File: src/rtl/mem_ring_ctrl.sv
// mem_ring_ctrl: arbiter and pointer controller that runs a 16x8 single-port
// buffer memory as a circular FIFO shared by an RX-side producer (writes) and a
// TX-side consumer (reads). One memory access per transaction; round-robin on
// contention; every output comes straight from a flop.
module mem_ring_ctrl #(
    parameter int unsigned AW = 4,
    parameter int unsigned DW = 8
) (
    input  logic          clk,
    input  logic          rst,
    // producer side
    input  logic          wr_req,
    input  logic [DW-1:0] wr_data,
    output logic          wr_ack,
    // consumer side
    input  logic          rd_req,
    output logic          rd_ack,
    output logic [DW-1:0] rd_data,
    output logic          rd_valid,
    // control and status
    input  logic          flush,
    output logic          full,
    output logic          empty,
    output logic [AW:0]   count,
    // memory port
    output logic [AW-1:0] mem_addr,
    output logic [DW-1:0] mem_wr_data,
    output logic          mem_wr,
    output logic          mem_rd,
    input  logic [DW-1:0] mem_rd_data
);

    localparam int unsigned DEPTH     = 1 << AW;
    localparam logic [AW:0] CNT_ONE   = (AW + 1)'(1);
    localparam logic [AW:0] CNT_LAST  = (AW + 1)'(DEPTH - 1);
    localparam logic [AW-1:0] PTR_ONE = AW'(1);

    typedef enum logic [1:0] {
        IDLE    = 2'd0,
        WR      = 2'd1,
        RD      = 2'd2,
        RD_WAIT = 2'd3
    } state_t;

    state_t        state;
    logic [AW-1:0] wptr;
    logic [AW-1:0] rptr;
    // 1: the last contested grant went to the reader, so the writer wins the next tie
    logic          last_rd;

    // eligibility of each requester, only meaningful while in IDLE
    logic          we_c;
    logic          re_c;
    logic          grant_wr_c;
    logic          grant_rd_c;

    // requester eligibility and round-robin tie break
    always_comb begin
        we_c       = wr_req & ~full;
        re_c       = rd_req & ~empty;
        grant_wr_c = 1'b0;
        grant_rd_c = 1'b0;
        if (we_c && re_c) begin
            grant_wr_c = last_rd;
            grant_rd_c = ~last_rd;
        end else begin
            grant_wr_c = we_c;
            grant_rd_c = re_c;
        end
    end

    // transaction sequencer: pointers, occupancy, flags and memory strobes
    always_ff @(posedge clk or negedge rst) begin
        if (!rst) begin
            state       <= IDLE;
            wptr        <= '0;
            rptr        <= '0;
            count       <= '0;
            full        <= 1'b0;
            empty       <= 1'b1;
            last_rd     <= 1'b1;
            wr_ack      <= 1'b0;
            rd_ack      <= 1'b0;
            rd_valid    <= 1'b0;
            rd_data     <= '0;
            mem_addr    <= '0;
            mem_wr_data <= '0;
            mem_wr      <= 1'b0;
            mem_rd      <= 1'b0;
        end else begin
            // strobes are single-cycle pulses
            wr_ack   <= 1'b0;
            rd_ack   <= 1'b0;
            rd_valid <= 1'b0;
            mem_wr   <= 1'b0;
            mem_rd   <= 1'b0;

            case (state)
                IDLE: begin
                    if (flush) begin
                        // flush beats any pending request
                        wptr  <= '0;
                        rptr  <= '0;
                        count <= '0;
                        full  <= 1'b0;
                        empty <= 1'b1;
                    end else if (grant_wr_c) begin
                        if (re_c) begin
                            last_rd <= 1'b0;
                        end
                        mem_wr      <= 1'b1;
                        mem_addr    <= wptr;
                        mem_wr_data <= wr_data;
                        wr_ack      <= 1'b1;
                        state       <= WR;
                    end else if (grant_rd_c) begin
                        if (we_c) begin
                            last_rd <= 1'b1;
                        end
                        mem_rd   <= 1'b1;
                        mem_addr <= rptr;
                        rd_ack   <= 1'b1;
                        state    <= RD;
                    end
                end

                WR: begin
                    // memory write happens this cycle; commit pointer and occupancy
                    wptr  <= wptr + PTR_ONE;
                    count <= count + CNT_ONE;
                    full  <= (count == CNT_LAST);
                    empty <= 1'b0;
                    state <= IDLE;
                end

                RD: begin
                    // read issued this cycle; data arrives from the memory next cycle
                    rptr  <= rptr + PTR_ONE;
                    count <= count - CNT_ONE;
                    full  <= 1'b0;
                    empty <= (count == CNT_ONE);
                    state <= RD_WAIT;
                end

                RD_WAIT: begin
                    rd_data  <= mem_rd_data;
                    rd_valid <= 1'b1;
                    state    <= IDLE;
                end

                default: begin
                    state <= IDLE;
                end
            endcase
        end
    end

endmodule
File: config.mk
export PLATFORM = asap7
export DESIGN_NAME = mem_ring_ctrl
export DESIGN_NICKNAME = d
export VERILOG_FILES = /design/src/rtl/mem_ring_ctrl.sv
export SDC_FILE = /design/constraint.sdc
export NUM_CORES = 1
export LEC_CHECK = 0
export ABC_CLOCK_PERIOD_IN_PS = 240
export BUFFER_PORTS_ARGS = -buffer_cell BUFx2_ASAP7_75t_R
export CORE_MARGIN = 1.5
export CORE_UTILIZATION = 45
export CORNER = BC
export DETAILED_ROUTE_END_ITERATION = 16
export PLACE_DENSITY_LB_ADDON = 0.15
export SYNTH_ARGS = -nofsm -noshare
export SYNTH_HDL_FRONTEND = slang
export SYNTH_SLANG_ARGS = --single-unit
export TNS_END_PERCENT = 100
File: constraint.sdc
# times in ps, capacitances in fF
create_clock -name clk -period 240 [get_ports clk]
set_clock_uncertainty 10 [all_clocks]
set_input_delay 12 -clock clk [delete_from_list [all_inputs] [get_ports clk]]
set_output_delay 12 -clock clk [all_outputs]
set_load 1 [all_outputs]
# Word level (Yosys, flattened, before mapping)

Cells that the tools add are included.
Widths: inputs -> output; s select.

Add/sub/neg operators: 4
Multipliers: 0
Divide/modulo/power cells: 0
Magnitude comparators: 0
Equal/unequal tests: 9
Shift operators: 0
Muxes and demuxes: 29
Bitwise logic cells: 6
Reductions and logical operators: 15

Operators by type and width:

| cell                | count |
|---|---|
| $mux 1              | 16 |
| $pmux 4 s2          | 2 |
| $pmux 5 s3          | 1 |
| $mux 4              | 3 |
| $add 4x1->4 const B | 2 |
| $reduce_and 2->1    | 4 |
| $reduce_bool 2->1   | 4 |
| $mux 2              | 3 |
| $ne 2x2->1 const B  | 3 |
| $pmux 1 s3          | 2 |
| $pmux 2 s3          | 1 |
| $reduce_and 3->1    | 2 |
| $add 5x1->5 const B | 1 |
| $eq 5x1->1 const B  | 1 |
| $eq 5x4->1 const B  | 1 |
| $mux 5              | 1 |
| $reduce_and 5->1    | 1 |
| $sub 5x1->5 const B | 1 |
| $eq 2x2->1 const B  | 2 |
| $not 1->1           | 4 |
| $ne 3x3->1 const B  | 1 |
| $reduce_bool 3->1   | 1 |
| $and 1x1->1         | 2 |
| $eq 2x1->1 const B  | 1 |
| 3 further kinds     | 3 |

Register bits after elaboration: 41
Latch bits: 0
Memory bits (writable): 0
Bits in read-only memories: 0
Output and inout port bits: 32
Word-level logic and storage cells: 76
Memories: 0

# Longest topological paths before layout

Gate-level depths: netlist of run 1.

Depth in word-level cells: 8
Depth in mapped cells: 5
Gate-level depth less buffers: 4

# Least setup slack after synthesis of run 1

OpenSTA, ideal clock, no wires.

Path kind: register -> register
From: reg empty
To: reg mem_wr_data[0]
Setup time: 14.6 ps
Arrival: 148.8 ps
Slack: 66.5 ps
Cell stages (with the launch flop): 6
Cell sequence: DFFASRHQNx1 -> AND3x2 -> OR5x1 -> BUFx6f -> INVx4 -> AO21x2

Longest elaborated chain between the ends: 5

RTL lines:

| item                       | RTL line | source |
|---|---|---|
| start, declared            | 23       | `output logic empty,` |
| start signal, assigned     | 141      | `empty <= (count == CNT_ONE);` |
| $not 1->1                  | 60       | `re_c = rd_req & ~empty;` |
| $and 1x1->1                | 60       |  |
| $logic_and 1x1->1          | 63       | `if (we_c && re_c) begin` |
| $mux 1                     | 63       |  |
| $reduce_and 3->1 (no line) | n/a      |  |
| end signal, assigned       | 113      | `mem_wr_data <= wr_data;` |
| end, declared              | 27       | `output logic [DW-1:0] mem_wr_data,` |

Every way passes these cells.
A chain may end at the register's enable or synchronous reset.

# Worst setup path after layout of run 1

From: reg full
To: reg mem_wr_data[5]

Longest elaborated chain between the ends: 5

RTL lines:

| item                         | RTL line | source |
|---|---|---|
| start, declared              | 22       | `output logic full,` |
| start signal, assigned       | 131      | `full <= (count == CNT_LAST);` |
| $not 1->1 *                  | 59       | `we_c = wr_req & ~full;` |
| $and 1x1->1 *                | 59       |  |
| $logic_and 1x1->1            | 63       |  |
| $mux 1 *                     | 63       |  |
| $reduce_and 3->1 (no line) * | n/a      |  |

Every way passes the cells marked *; elsewhere a longest branch is shown, timed or not.

==> impl_metrics.json, run 1 <==
{
  "run_status": "complete, no violations",
  "worstPathArrival_ps": 232,
  "clk_latency_ps": 40,
  "syn-instance-count": 225,
  "placed_area_um2": 37.92,
  "worstPathRequired_ps": 257,
  "vias": 2552,
  "ios": 53,
  "yosys.area.top_type": "DFFASRHQNx1",
  "synth_commonest_cells": "INVx1 (44), DFFASRHQNx1 (41), AO21x1 (30)",
  "synth_seq_cells": 41,
  "synth_cell_types": 32,
  "grt_pass1_wl_um": 1092,
  "synth_area_leaders": "DFFASRHQNx1 (50%), AO21x1 (8.4%), INVx1 (6.1%)",
  "seq_area_um2": 15.54,
  "dieArea_um2": 128.8,
  "cts_resized": 0,
  "cts_made_buffers": 5,
  "grt-ovfl-total": 0,
  "fin_crit_ps": 214.8,
  "yosysWarningCount": 1,
  "dpl.hpwl_um": 461.3,
  "routed_via_density": 5.894,
  "cts_root_buffer": "BUFx2",
  "syn_area_um2": 31.38,
  "path_class": "flip-flop to flip-flop",
  "maxSlewViolCount": 0,
  "port_buffers": 52,
  "wl_per_cell_um": 1.520,
  "synthFlopType": "DFFASRHQNx1",
  "cp_max_fo": 9,
  "multi_input_area_um2": 12.77,
  "leakage_nw": 19.68,
  "initial_core_util": 0.4658,
  "gp_congestion": 0.4991,
  "cts_max_level": 2,
  "hold_viol": 0,
  "startpoint_type": "flip-flop",
  "wl_um": 658,
  "ff2ff_setup_slack_ps": 25,
  "tritoncts": "built",
  "layout.cells.non_filler": 433,
  "dp_cells": 368,
  "setup_viol": 0,
  "utilization": 0.6357,
  "yosysMostFrequentCell": "INVx1",
  "syn_avg_cell_area_um2": 0.1394,
  "timing.rr.start": "full",
  "core_area_um2": 67.36,
  "grt_usage": 0.06558,
  "drtIter0Drc": 74,
  "synth_top_area_frac": 0.4954,
  "async_flop_share": 1.000,
  "fillCellCount": 372,
  "fin_tns_setup_ps": 0,
  "powerDensity_mw_per_mm2": 29600,
  "worstHoldPathType": "input pin to async pin",
  "clk_pin_slew_ps": 27,
  "num-nets-final": 394,
  "area_growth_pct": 36.48,
  "clock_sinks": 41,
  "die_h_um": 11.35,
  "worstRegToRegCells": 5,
  "row_count": 30,
  "antenna_cells": 0,
  "crit_start": "full",
  "ant_nets": 0,
  "worst_pin_slew_ps": 99.54,
  "ir_drop_mv": 5.886,
  "min_period_over_period": 0.8948,
  "maxCapViolCount": 0,
  "dr.pass1.iters": 4,
  "drive_gt1_frac": 0.4236,
  "route.detailed.drc": 0,
  "timing.rr.end": "mem_wr_data[5]",
  "dieWidth_um": 11.35,
  "grt_max_degree": 28,
  "yosysSeqAreaShare": 0.4954,
  "grt_pass1_vias": 2386,
  "clock_path_buffers": 2,
  "rsz0062_at_grt": "no",
  "post-route-cell-area_um2": 42.82,
  "end_kind": "flip-flop",
  "fmax_mhz": 4656,
  "slew_headroom": 0.6889
}
## cells by family (layout without fill, tap and decap cells)
| group | after synthesis | in the layout | synth area share |
|---|---|---|---|
| other cells | 1 | 41 | 0.001394 |
| compound gates | 65 | 65 | 0.2203 |
| buf+inv | 57 | 165 | 0.09619 |
| flops | 41 | 41 | 0.4954 |
| xor+xnor | 2 | 2 | 0.01022 |
| simple gates | 59 | 59 | 0.1766 |
## routing by layer
metal / GRT usage / wire length (µm)
M4: 0.02139 / 67
M2: 0.1568 / 265
M6: 0 / 0
M7: 0 / 0
M5: 0.01683 / 18
M3: 0.1254 / 307
## flip-flops by register name (all words and copies together) (netlist names)
| signal | count |
|---|---|
| count | 5 |
| empty | 1 |
| full | 1 |
| last_rd | 1 |
| mem_addr | 4 |
| mem_rd | 1 |
| mem_wr | 1 |
| mem_wr_data | 8 |
| rd_data | 8 |
| rd_valid | 1 |
| rptr | 4 |
| state | 2 |
| wptr | 4 |
## critical path: stages (launching register included)
cell and delay, ps:
DFFASRHQNx1 61, NAND2x2 19, OR5x1 58, INVx4 18
AO21x2 19, BUFx2 12
## worst max-delay path by stage
| stage | end | slack (ps) | cells after the start |
|---|---|---|---|
| detailed placement | mem_wr_data[7] | 45 | 4 |
| global placement | mem_wr_data[4] | 46 | 4 |
| CTS | mem_wr_data[7] | 28 | 5 |
| floorplan | mem_wr_data[0] | 67 | 5 |
| finish | mem_wr_data[5] | 25 | 5 |
| global route | mem_wr_data[6] | 19 | 5 |
## through the flow
| stage | setup WS (ps) | power, mW | hold slack (ps) |
|---|---|---|---|
| 4_1_cts | 27.95 | 1.270 | 0.4632 |
| 3_5_place_dp | 45.45 | 1.062 | 7.597 |
| 6_report | 25.24 | 1.268 | 6.101 |
| 3_3_place_gp | 46.20 | 1.058 | 7.382 |
| 2_1_floorplan | 66.54 | 0.9356 | -23.79 |
| 5_1_grt | 18.78 | 1.323 | 6.081 |
## placed cells by master, fill, tap and decap left out, types with 3 or more instances in the layout
cell         count
AND2x2          12
BUFx2          115
AOI211x1         5
AND3x1          14
INVx1           44
AND5x1           4
BUFx3            3
AO21x1          30
OA21x2          10
NOR2x1          12
OR3x1            4
AO221x1          4
AO21x2           8
DFFASRHQNx1     41
AO32x1           3
TIEHIx1         41
## what timing repair did
item / CTS / global route
setup buffers: 0 / 0
hold endpoints to repair: 33 / 2
hold buffers: 56 / 2
## where the power goes
| group | total (mW) | switching, mW | internal [mW] |
|---|---|---|---|
| clock | 0.141 | 0.0826 | 0.0588 |
| sequential | 0.437 | 0.0750 | 0.362 |
| combinational | 0.689 | 0.319 | 0.370 |
| total | 1.27 | 0.477 | 0.791 |
## cell type report
class                           instances  share of cell area
Clock inverter                          1            0.001702
Clock buffer                            6             0.01396
Sequential cell                        41              0.3630
Multi-Input combinational cell        126              0.2983
Timing Repair Buffer                  113              0.1934
Inverter                               45             0.04699
Tie cell                               41             0.04188
Tap cell                               60             0.04086
Note: power is estimated with default switching activity, not from simulation.
==> run 2, diff against run 1 <==
--- a/config.mk
+++ b/config.mk
@@ -5,6 +5,7 @@
 export SDC_FILE = /design/constraint.sdc
 export NUM_CORES = 1
 export LEC_CHECK = 0
+export ABC_AREA = 1
 export ABC_CLOCK_PERIOD_IN_PS = 240
 export BUFFER_PORTS_ARGS = -buffer_cell BUFx2_ASAP7_75t_R
 export CORE_MARGIN = 1.5
==> run 2 against run 1 <==
Effect of this change:
- register-to-register slack gained 22 ps
- cell count grew 5.5%
- largest cell class unchanged
- setup slack gained 22 ps
- via count shrank 4.5%
- hold slack lost 4.3 ps
==> impl_metrics.json, run 2 <==
{
  "ff2ff_setup_slack_ps": 48,
  "ir_drop_mv": 6.120,
  "crit_start": "state[1]",
  "clk_latency_ps": 40,
  "fin_tns_setup_ps": 0,
  "final_common_cell": "BUFx2",
  "ant_nets": 0,
  "fmax_mhz": 5198,
  "antenna_cells": 0,
  "port_buffers": 52,
  "synth_seq_cells": 41,
  "clock_path_buffers": 2,
  "wl_per_cell_um": 1.403,
  "wl_um": 641,
  "grt_usage": 0.06191,
  "drtIter0Drc": 41,
  "fin_crit_ps": 192.4,
  "worstHoldPathType": "input pin to flip-flop",
  "yosysMostFrequentCell": "INVx1",
  "utilization": 0.6247,
  "hold_viol": 0,
  "total_power_mw": 1.328,
  "cp-endpoint": "mem_addr[1]",
  "grt_util_m4": 0.02335,
  "worstPathRequired_ps": 257,
  "async_flop_share": 1.000,
  "clk_pin_slew_ps": 28,
  "grt_pass1_wl_um": 1088,
  "vias": 2436,
  "synth_top_area_frac": 0.4704,
  "dpl.hpwl_um": 460.1,
  "yosys.area.top_type": "DFFASRHQNx1",
  "num-nets-final": 416,
  "finalWorstSetupSlack_ps": 47.63,
  "maxSlewViolCount": 0,
  "dieWidth_um": 11.57,
  "cts_root_buffer": "BUFx2",
  "area_growth_pct": 35.04,
  "post-route-cell-area_um2": 44.61,
  "placed_area_um2": 39.98,
  "min_period_over_period": 0.8015,
  "worst_pin_slew_ps": 111.3,
  "timing.rr.end": "mem_addr[1]",
  "timing.rr.start": "state[1]",
  "dr.pass1.iters": 2,
  "syn_area_um2": 33.04,
  "gp_congestion": 0.5090,
  "dieArea_um2": 133.8,
  "grt-ovfl-total": 0,
  "synth_commonest_cells": "INVx1 (54), DFFASRHQNx1 (41), NOR2x1 (29)",
  "routed_via_density": 5.330,
  "final_cell_mix": "BUFx2 (112), INVx1 (54), DFFASRHQNx1 (41), TIEHIx1 (41), NOR2x1 (29)",
  "clock_sinks": 41,
  "row_count": 31,
  "post-place-ws_ps": 52.00,
  "setup_viol": 0,
  "end_kind": "flip-flop",
  "fillCellCount": 431,
  "synth_area_leaders": "DFFASRHQNx1 (47%), OAI21x1 (8.1%), NOR2x1 (7.7%)",
  "rsz0062_at_grt": "no",
  "holdWs_ps": 1.816,
  "worstRegToRegCells": 5,
  "initial_core_util": 0.4626,
  "powerDensity_mw_per_mm2": 29770,
  "cts_max_level": 2,
  "slew_headroom": 0.6522,
  "grt_use_m3": 0.1222,
  "maxCapViolCount": 0,
  "worstPathArrival_ps": 209,
  "leakage_nw": 19.78,
  "layout.cells.non_filler": 457,
  "tritoncts": "built",
  "dp_cells": 395,
  "yosysSeqAreaShare": 0.4704,
  "cp_max_fo": 9,
  "grt_max_degree": 29,
  "yosysWarningCount": 1,
  "startpoint_type": "flip-flop",
  "synthFlopType": "DFFASRHQNx1",
  "syn-instance-count": 244,
  "drive_gt1_frac": 0.3646,
  "route.detailed.drc": 0,
  "synth_cell_types": 26,
  "path_class": "flip-flop to flip-flop",
  "largestRegisters": "mem_wr_data: 8 flops, rd_data: 8 flops, count: 5 flops",
  "grt_util_m2": 0.1340,
  "run_status": "complete, no violations",
  "gr-max-usage-layer": "M2",
  "ios": 53,
  "core_area_um2": 71.41,
  "cts_made_buffers": 5,
  "grt_pass1_vias": 2374,
  "cts_setup_buffers": 0,
  "syn_avg_cell_area_um2": 0.1354,
  "die_h_um": 11.57
}
## run 2: cell count changes in the layout (fill, tap and decap cells not counted), moves of 5 or more
cell / delta
AOI211x1: -5
INVx1: +10
AOI21x1: +13
AO21x2: -8
OAI21x1: +22
OA21x2: -9
AND3x1: -12
NOR2x1: +17
NAND2x1: +20
AO21x1: -14
## run 2: cell families after synthesis
family	after synthesis	synth area share
AND/OR/NAND/NOR	74	0.2114
buffers and inverters	65	0.1015
AO/OA/AOI/OAI	60	0.2008
flip-flops	41	0.4704
XOR/XNOR	3	0.01456
other	1	0.001324
## run 2: area by class of cell
cell class	instances	area, µm²	share of cell area
flip-flops and latches	41	15.54	0.3484
multi-input cells	137	14.10	0.3160
repair buffers	110	8.063	0.1807
inverters	59	2.683	0.06013
well taps	62	1.808	0.04052
tie cells	41	1.793	0.04020
clock buffers	6	0.5395	0.01209
clock inverters	1	0.08748	0.001961
## run 2: worst min-delay path by stage
stage	startpoint	end	slack, ps	depth (start not counted)
floorplan	rst	empty	-24	0
CTS	wr_req	mem_rd	0.9	4
global route	wr_req	mem_rd	0.4	4
detailed placement	wr_data[2]	mem_wr_data[2]	15	3
finish	wr_req	mem_rd	2	4
global placement	wr_data[0]	mem_wr_data[0]	15	3
## run 2: where the power goes
part | switching [mW] | internal, mW | total, mW
sequential | 0.0906 | 0.373 | 0.463
clock | 0.0859 | 0.0499 | 0.136
combinational | 0.396 | 0.333 | 0.729
total | 0.573 | 0.756 | 1.33
## run 2: metal layers
layer / up-vias / wire length (µm)
M1: 998 / -
M2: 1293 / 248
M3: 107 / 305
M4: 38 / 49
M5: 0 / 38
M6: 0 / 0
M7: - / 0
## run 2: critical path, cell delays in order (launching register included)
cell and delay [ps]:
DFFASRHQNx1 77, NAND2x1 26, NOR2x2 19, NAND2x2 23, AOI21x1 12, AOI21x1 10
## run 2: what timing repair did
| item | CTS | global route |
|---|---|---|
| gates resized for setup | 0 | 0 |
| hold buffers | 55 | 0 |
| hold endpoints to repair | 48 | 0 |
==> run 3, diff against run 2 <==
--- a/config.mk
+++ b/config.mk
@@ -6,7 +6,7 @@
 export NUM_CORES = 1
 export LEC_CHECK = 0
 export ABC_AREA = 1
-export ABC_CLOCK_PERIOD_IN_PS = 240
+export ABC_CLOCK_PERIOD_IN_PS = 162
 export BUFFER_PORTS_ARGS = -buffer_cell BUFx2_ASAP7_75t_R
 export CORE_MARGIN = 1.5
 export CORE_UTILIZATION = 45
==> constraint.sdc (replaced) <==
# times in ps, capacitances in fF
create_clock -name clk -period 162 [get_ports clk]
set_clock_uncertainty 10 [all_clocks]
set_input_delay 8.1 -clock clk [delete_from_list [all_inputs] [get_ports clk]]
set_output_delay 8.1 -clock clk [all_outputs]
set_load 1 [all_outputs]
==> run 3 against run 2 <==
Effect of this change:
- the flow now finishes with violations (setup timing)
- cell count increased by 6.1%
- total power rose by 56%
- count of clock-buffer cells in the layout is the same
- flip-flop and latch count is the same
- critical path depth increased by 1
- setup slack lost 50 ps
- sequential power up 41%
- maximum frequency increased by 17%
- first-iteration DRC count is 29% higher
- clock power rose by 55%
- via count grew 7.3%
- global-route usage rose by 0.39 points
==> impl_metrics.json, run 3 (same netlist as run 2, synthesis figures left out) <==
{
  "clock_sinks": 41,
  "fmax_mhz": 6087,
  "worstHoldPathType": "input pin to flip-flop",
  "drtIter0Drc": 53,
  "gp_congestion": 0.5226,
  "min_from": "mem_rd_data[6]",
  "seq_area_um2": 15.54,
  "route.detailed.drc": 0,
  "initial_core_util": 0.4626,
  "fin_crit_ps": 164.3,
  "row_count": 31,
  "path_cells": "BUFx6f, NAND2x1, NOR2x2, INVx2, OAI21x1, OAI21x1",
  "ff2ff_setup_slack_ps": -2,
  "crit_family": "flip-flops",
  "core_area_um2": 71.41,
  "min_to": "rd_data[6]",
  "grt_max_degree": 25,
  "timing.rr.start": "state[0]",
  "worstRegToRegCells": 6,
  "clk_pin_slew_ps": 30,
  "largestRegisters": "mem_wr_data: 8 flops, rd_data: 8 flops, count: 5 flops",
  "cp_max_fo": 8,
  "violations": "setup timing",
  "drive_gt1_frac": 0.4113,
  "share_comb_of_total_power": 0.584,
  "swShare": 0.4274,
  "worst_pin_slew_ps": 62.39,
  "clock_path_buffers": 2,
  "cts_max_level": 2,
  "cp_slowest_cell": "DFFASRHQNx1",
  "cp_common_cell": "OAI21x1",
  "num-nets-final": 443,
  "multi_input_area_um2": 14.30,
  "die_h_um": 11.57,
  "timing.rr.end": "mem_wr_data[2]",
  "area_growth_pct": 43.69,
  "maxCapViolCount": 0,
  "slew_headroom": 0.8050,
  "startpoint_type": "flip-flop",
  "power.switching_mw": 0.8883,
  "power.internal_mw": 1.190,
  "grt_pass1_wl_um": 1165,
  "ios": 53,
  "cts_made_buffers": 5,
  "setup_viol": 13,
  "vias": 2613,
  "grt_pass1_vias": 2564,
  "clk_latency_ps": 41,
  "grt_usage": 0.06579,
  "run_status": "finished, violations left",
  "dpl.hpwl_um": 479.8,
  "seqPwrFrac": 0.314,
  "cts_root_buffer": "BUFx2",
  "fillCellCount": 380,
  "crit_start": "state[0]",
  "grt-ovfl-total": 0,
  "final_common_cell": "BUFx2",
  "critPathBufInv": 2,
  "p_clk_frac": 0.102,
  "utilization": 0.6648,
  "dr.pass1.iters": 3,
  "powerDensity_mw_per_mm2": 43790,
  "min_period_over_period": 1.014,
  "ant_nets": 0,
  "placed_area_um2": 41.20,
  "fin_tns_setup_ps": -15.36,
  "rsz0062_at_grt": "yes",
  "port_buffers": 52,
  "worstPathRequired_ps": 179,
  "hold_path_depth": 5,
  "hold_viol": 0,
  "wl_per_cell_um": 1.425,
  "routed_via_density": 5.388,
  "end_kind": "flip-flop",
  "cp_slowest_stage_delay_ps": 47,
  "post-route-cell-area_um2": 47.47,
  "finalWorstSetupSlack_ps": -2.293,
  "leakage_nw": 22.62,
  "path_class": "flip-flop to flip-flop",
  "dieWidth_um": 11.57,
  "total_power_mw": 2.079,
  "ir_drop_mv": 9.950,
  "antenna_cells": 0,
  "worstPathArrival_ps": 181,
  "maxSlewViolCount": 0,
  "dieArea_um2": 133.8,
  "final_cell_mix": "BUFx2 (122), INVx1 (53), DFFASRHQNx1 (41), TIEHIx1 (41), NOR2x1 (29)",
  "tritoncts": "built",
  "wl_um": 691
}
==> run 3: changes by cell type in the layout (fill, tap and decap cells not counted) <==
| cell | change |
|---|---|
| INVx1 | -1 |
| BUFx3 | +8 |
| BUFx4f | +1 |
| BUFx2 | +10 |
| NAND2x2 | +2 |
| INVx2 | +1 |
| BUFx6f | +7 |
| INVx3 | +1 |
| NAND2x1 | -1 |
==> run 3: area by class of cell <==
class | instances | share of cell area
Sequential cell | 41 | 0.3274
Multi-Input combinational cell | 138 | 0.3013
Timing Repair Buffer | 136 | 0.2239
Inverter | 59 | 0.05682
Tap cell | 62 | 0.03808
Tie cell | 41 | 0.03778
Clock buffer | 6 | 0.01136
Clock inverter | 2 | 0.003378
==> run 3: worst max path at each step <==
stage | endpoint | slack [ps] | depth (start not counted)
finish | mem_wr_data[2] | -2 | 6
global route | mem_addr[1] | -7 | 6
CTS | mem_wr_data[6] | -3 | 6
detailed placement | count[3] | -0.8 | 6
global placement | count[3] | 2 | 6
floorplan | mem_wr_data[0] | 1 | 5
==> run 3: timing repair <==
item / in CTS / in global routing
pin swaps: 2 / 2
setup buffers: 3 / 3
endpoints found under the hold margin: 68 / 0
resized for setup: 1 / 3
hold buffers: 65 / 0
cloned: 0 / 1
endpoints found under the setup margin: 17 / 25
==> run 3: metrics by stage <==
step | instances | worst slack [ps] | hold slack [ps]
5_1_grt | 485 | -7.326 | 0.2063
3_5_place_dp | 405 | -0.7554 | 6.623
3_3_place_gp | 405 | 1.520 | 7.423
4_1_cts | 481 | -3.075 | 1.027
2_1_floorplan | 284 | 1.436 | -27.69
6_report | 485 | -2.293 | 2.549
==> run 3: power groups by stage <==
stage / registers [mW] / logic [mW] / clock network [mW]
after global placement: 0.662 / 1.12 / 0
after global routing: 0.662 / 1.29 / 0.224
after detailed placement: 0.663 / 1.13 / 0
final: 0.652 / 1.21 / 0.211
after CTS: 0.653 / 1.19 / 0.215
after floorplan: 0.655 / 0.852 / 0
==> run 3: layer usage <==
layer	share of wire	global-route usage	wire length [µm]	up-vias
M7	0	0	0	-
M5	0.051	0.02440	35	2
M3	0.51	0.1378	353	110
M2	0.36	0.1339	250	1409
M4	0.075	0.02453	52	38
M1	-	-	-	1054
M6	0	0	0	0
==> run 3: tightest hold or removal path: cells and delay by family <==
| family | cells | cell delay [ps] |
|---|---|---|
| AO/OA/AOI/OAI | 1 | 14 |
| buffers and inverters | 4 | 46 |
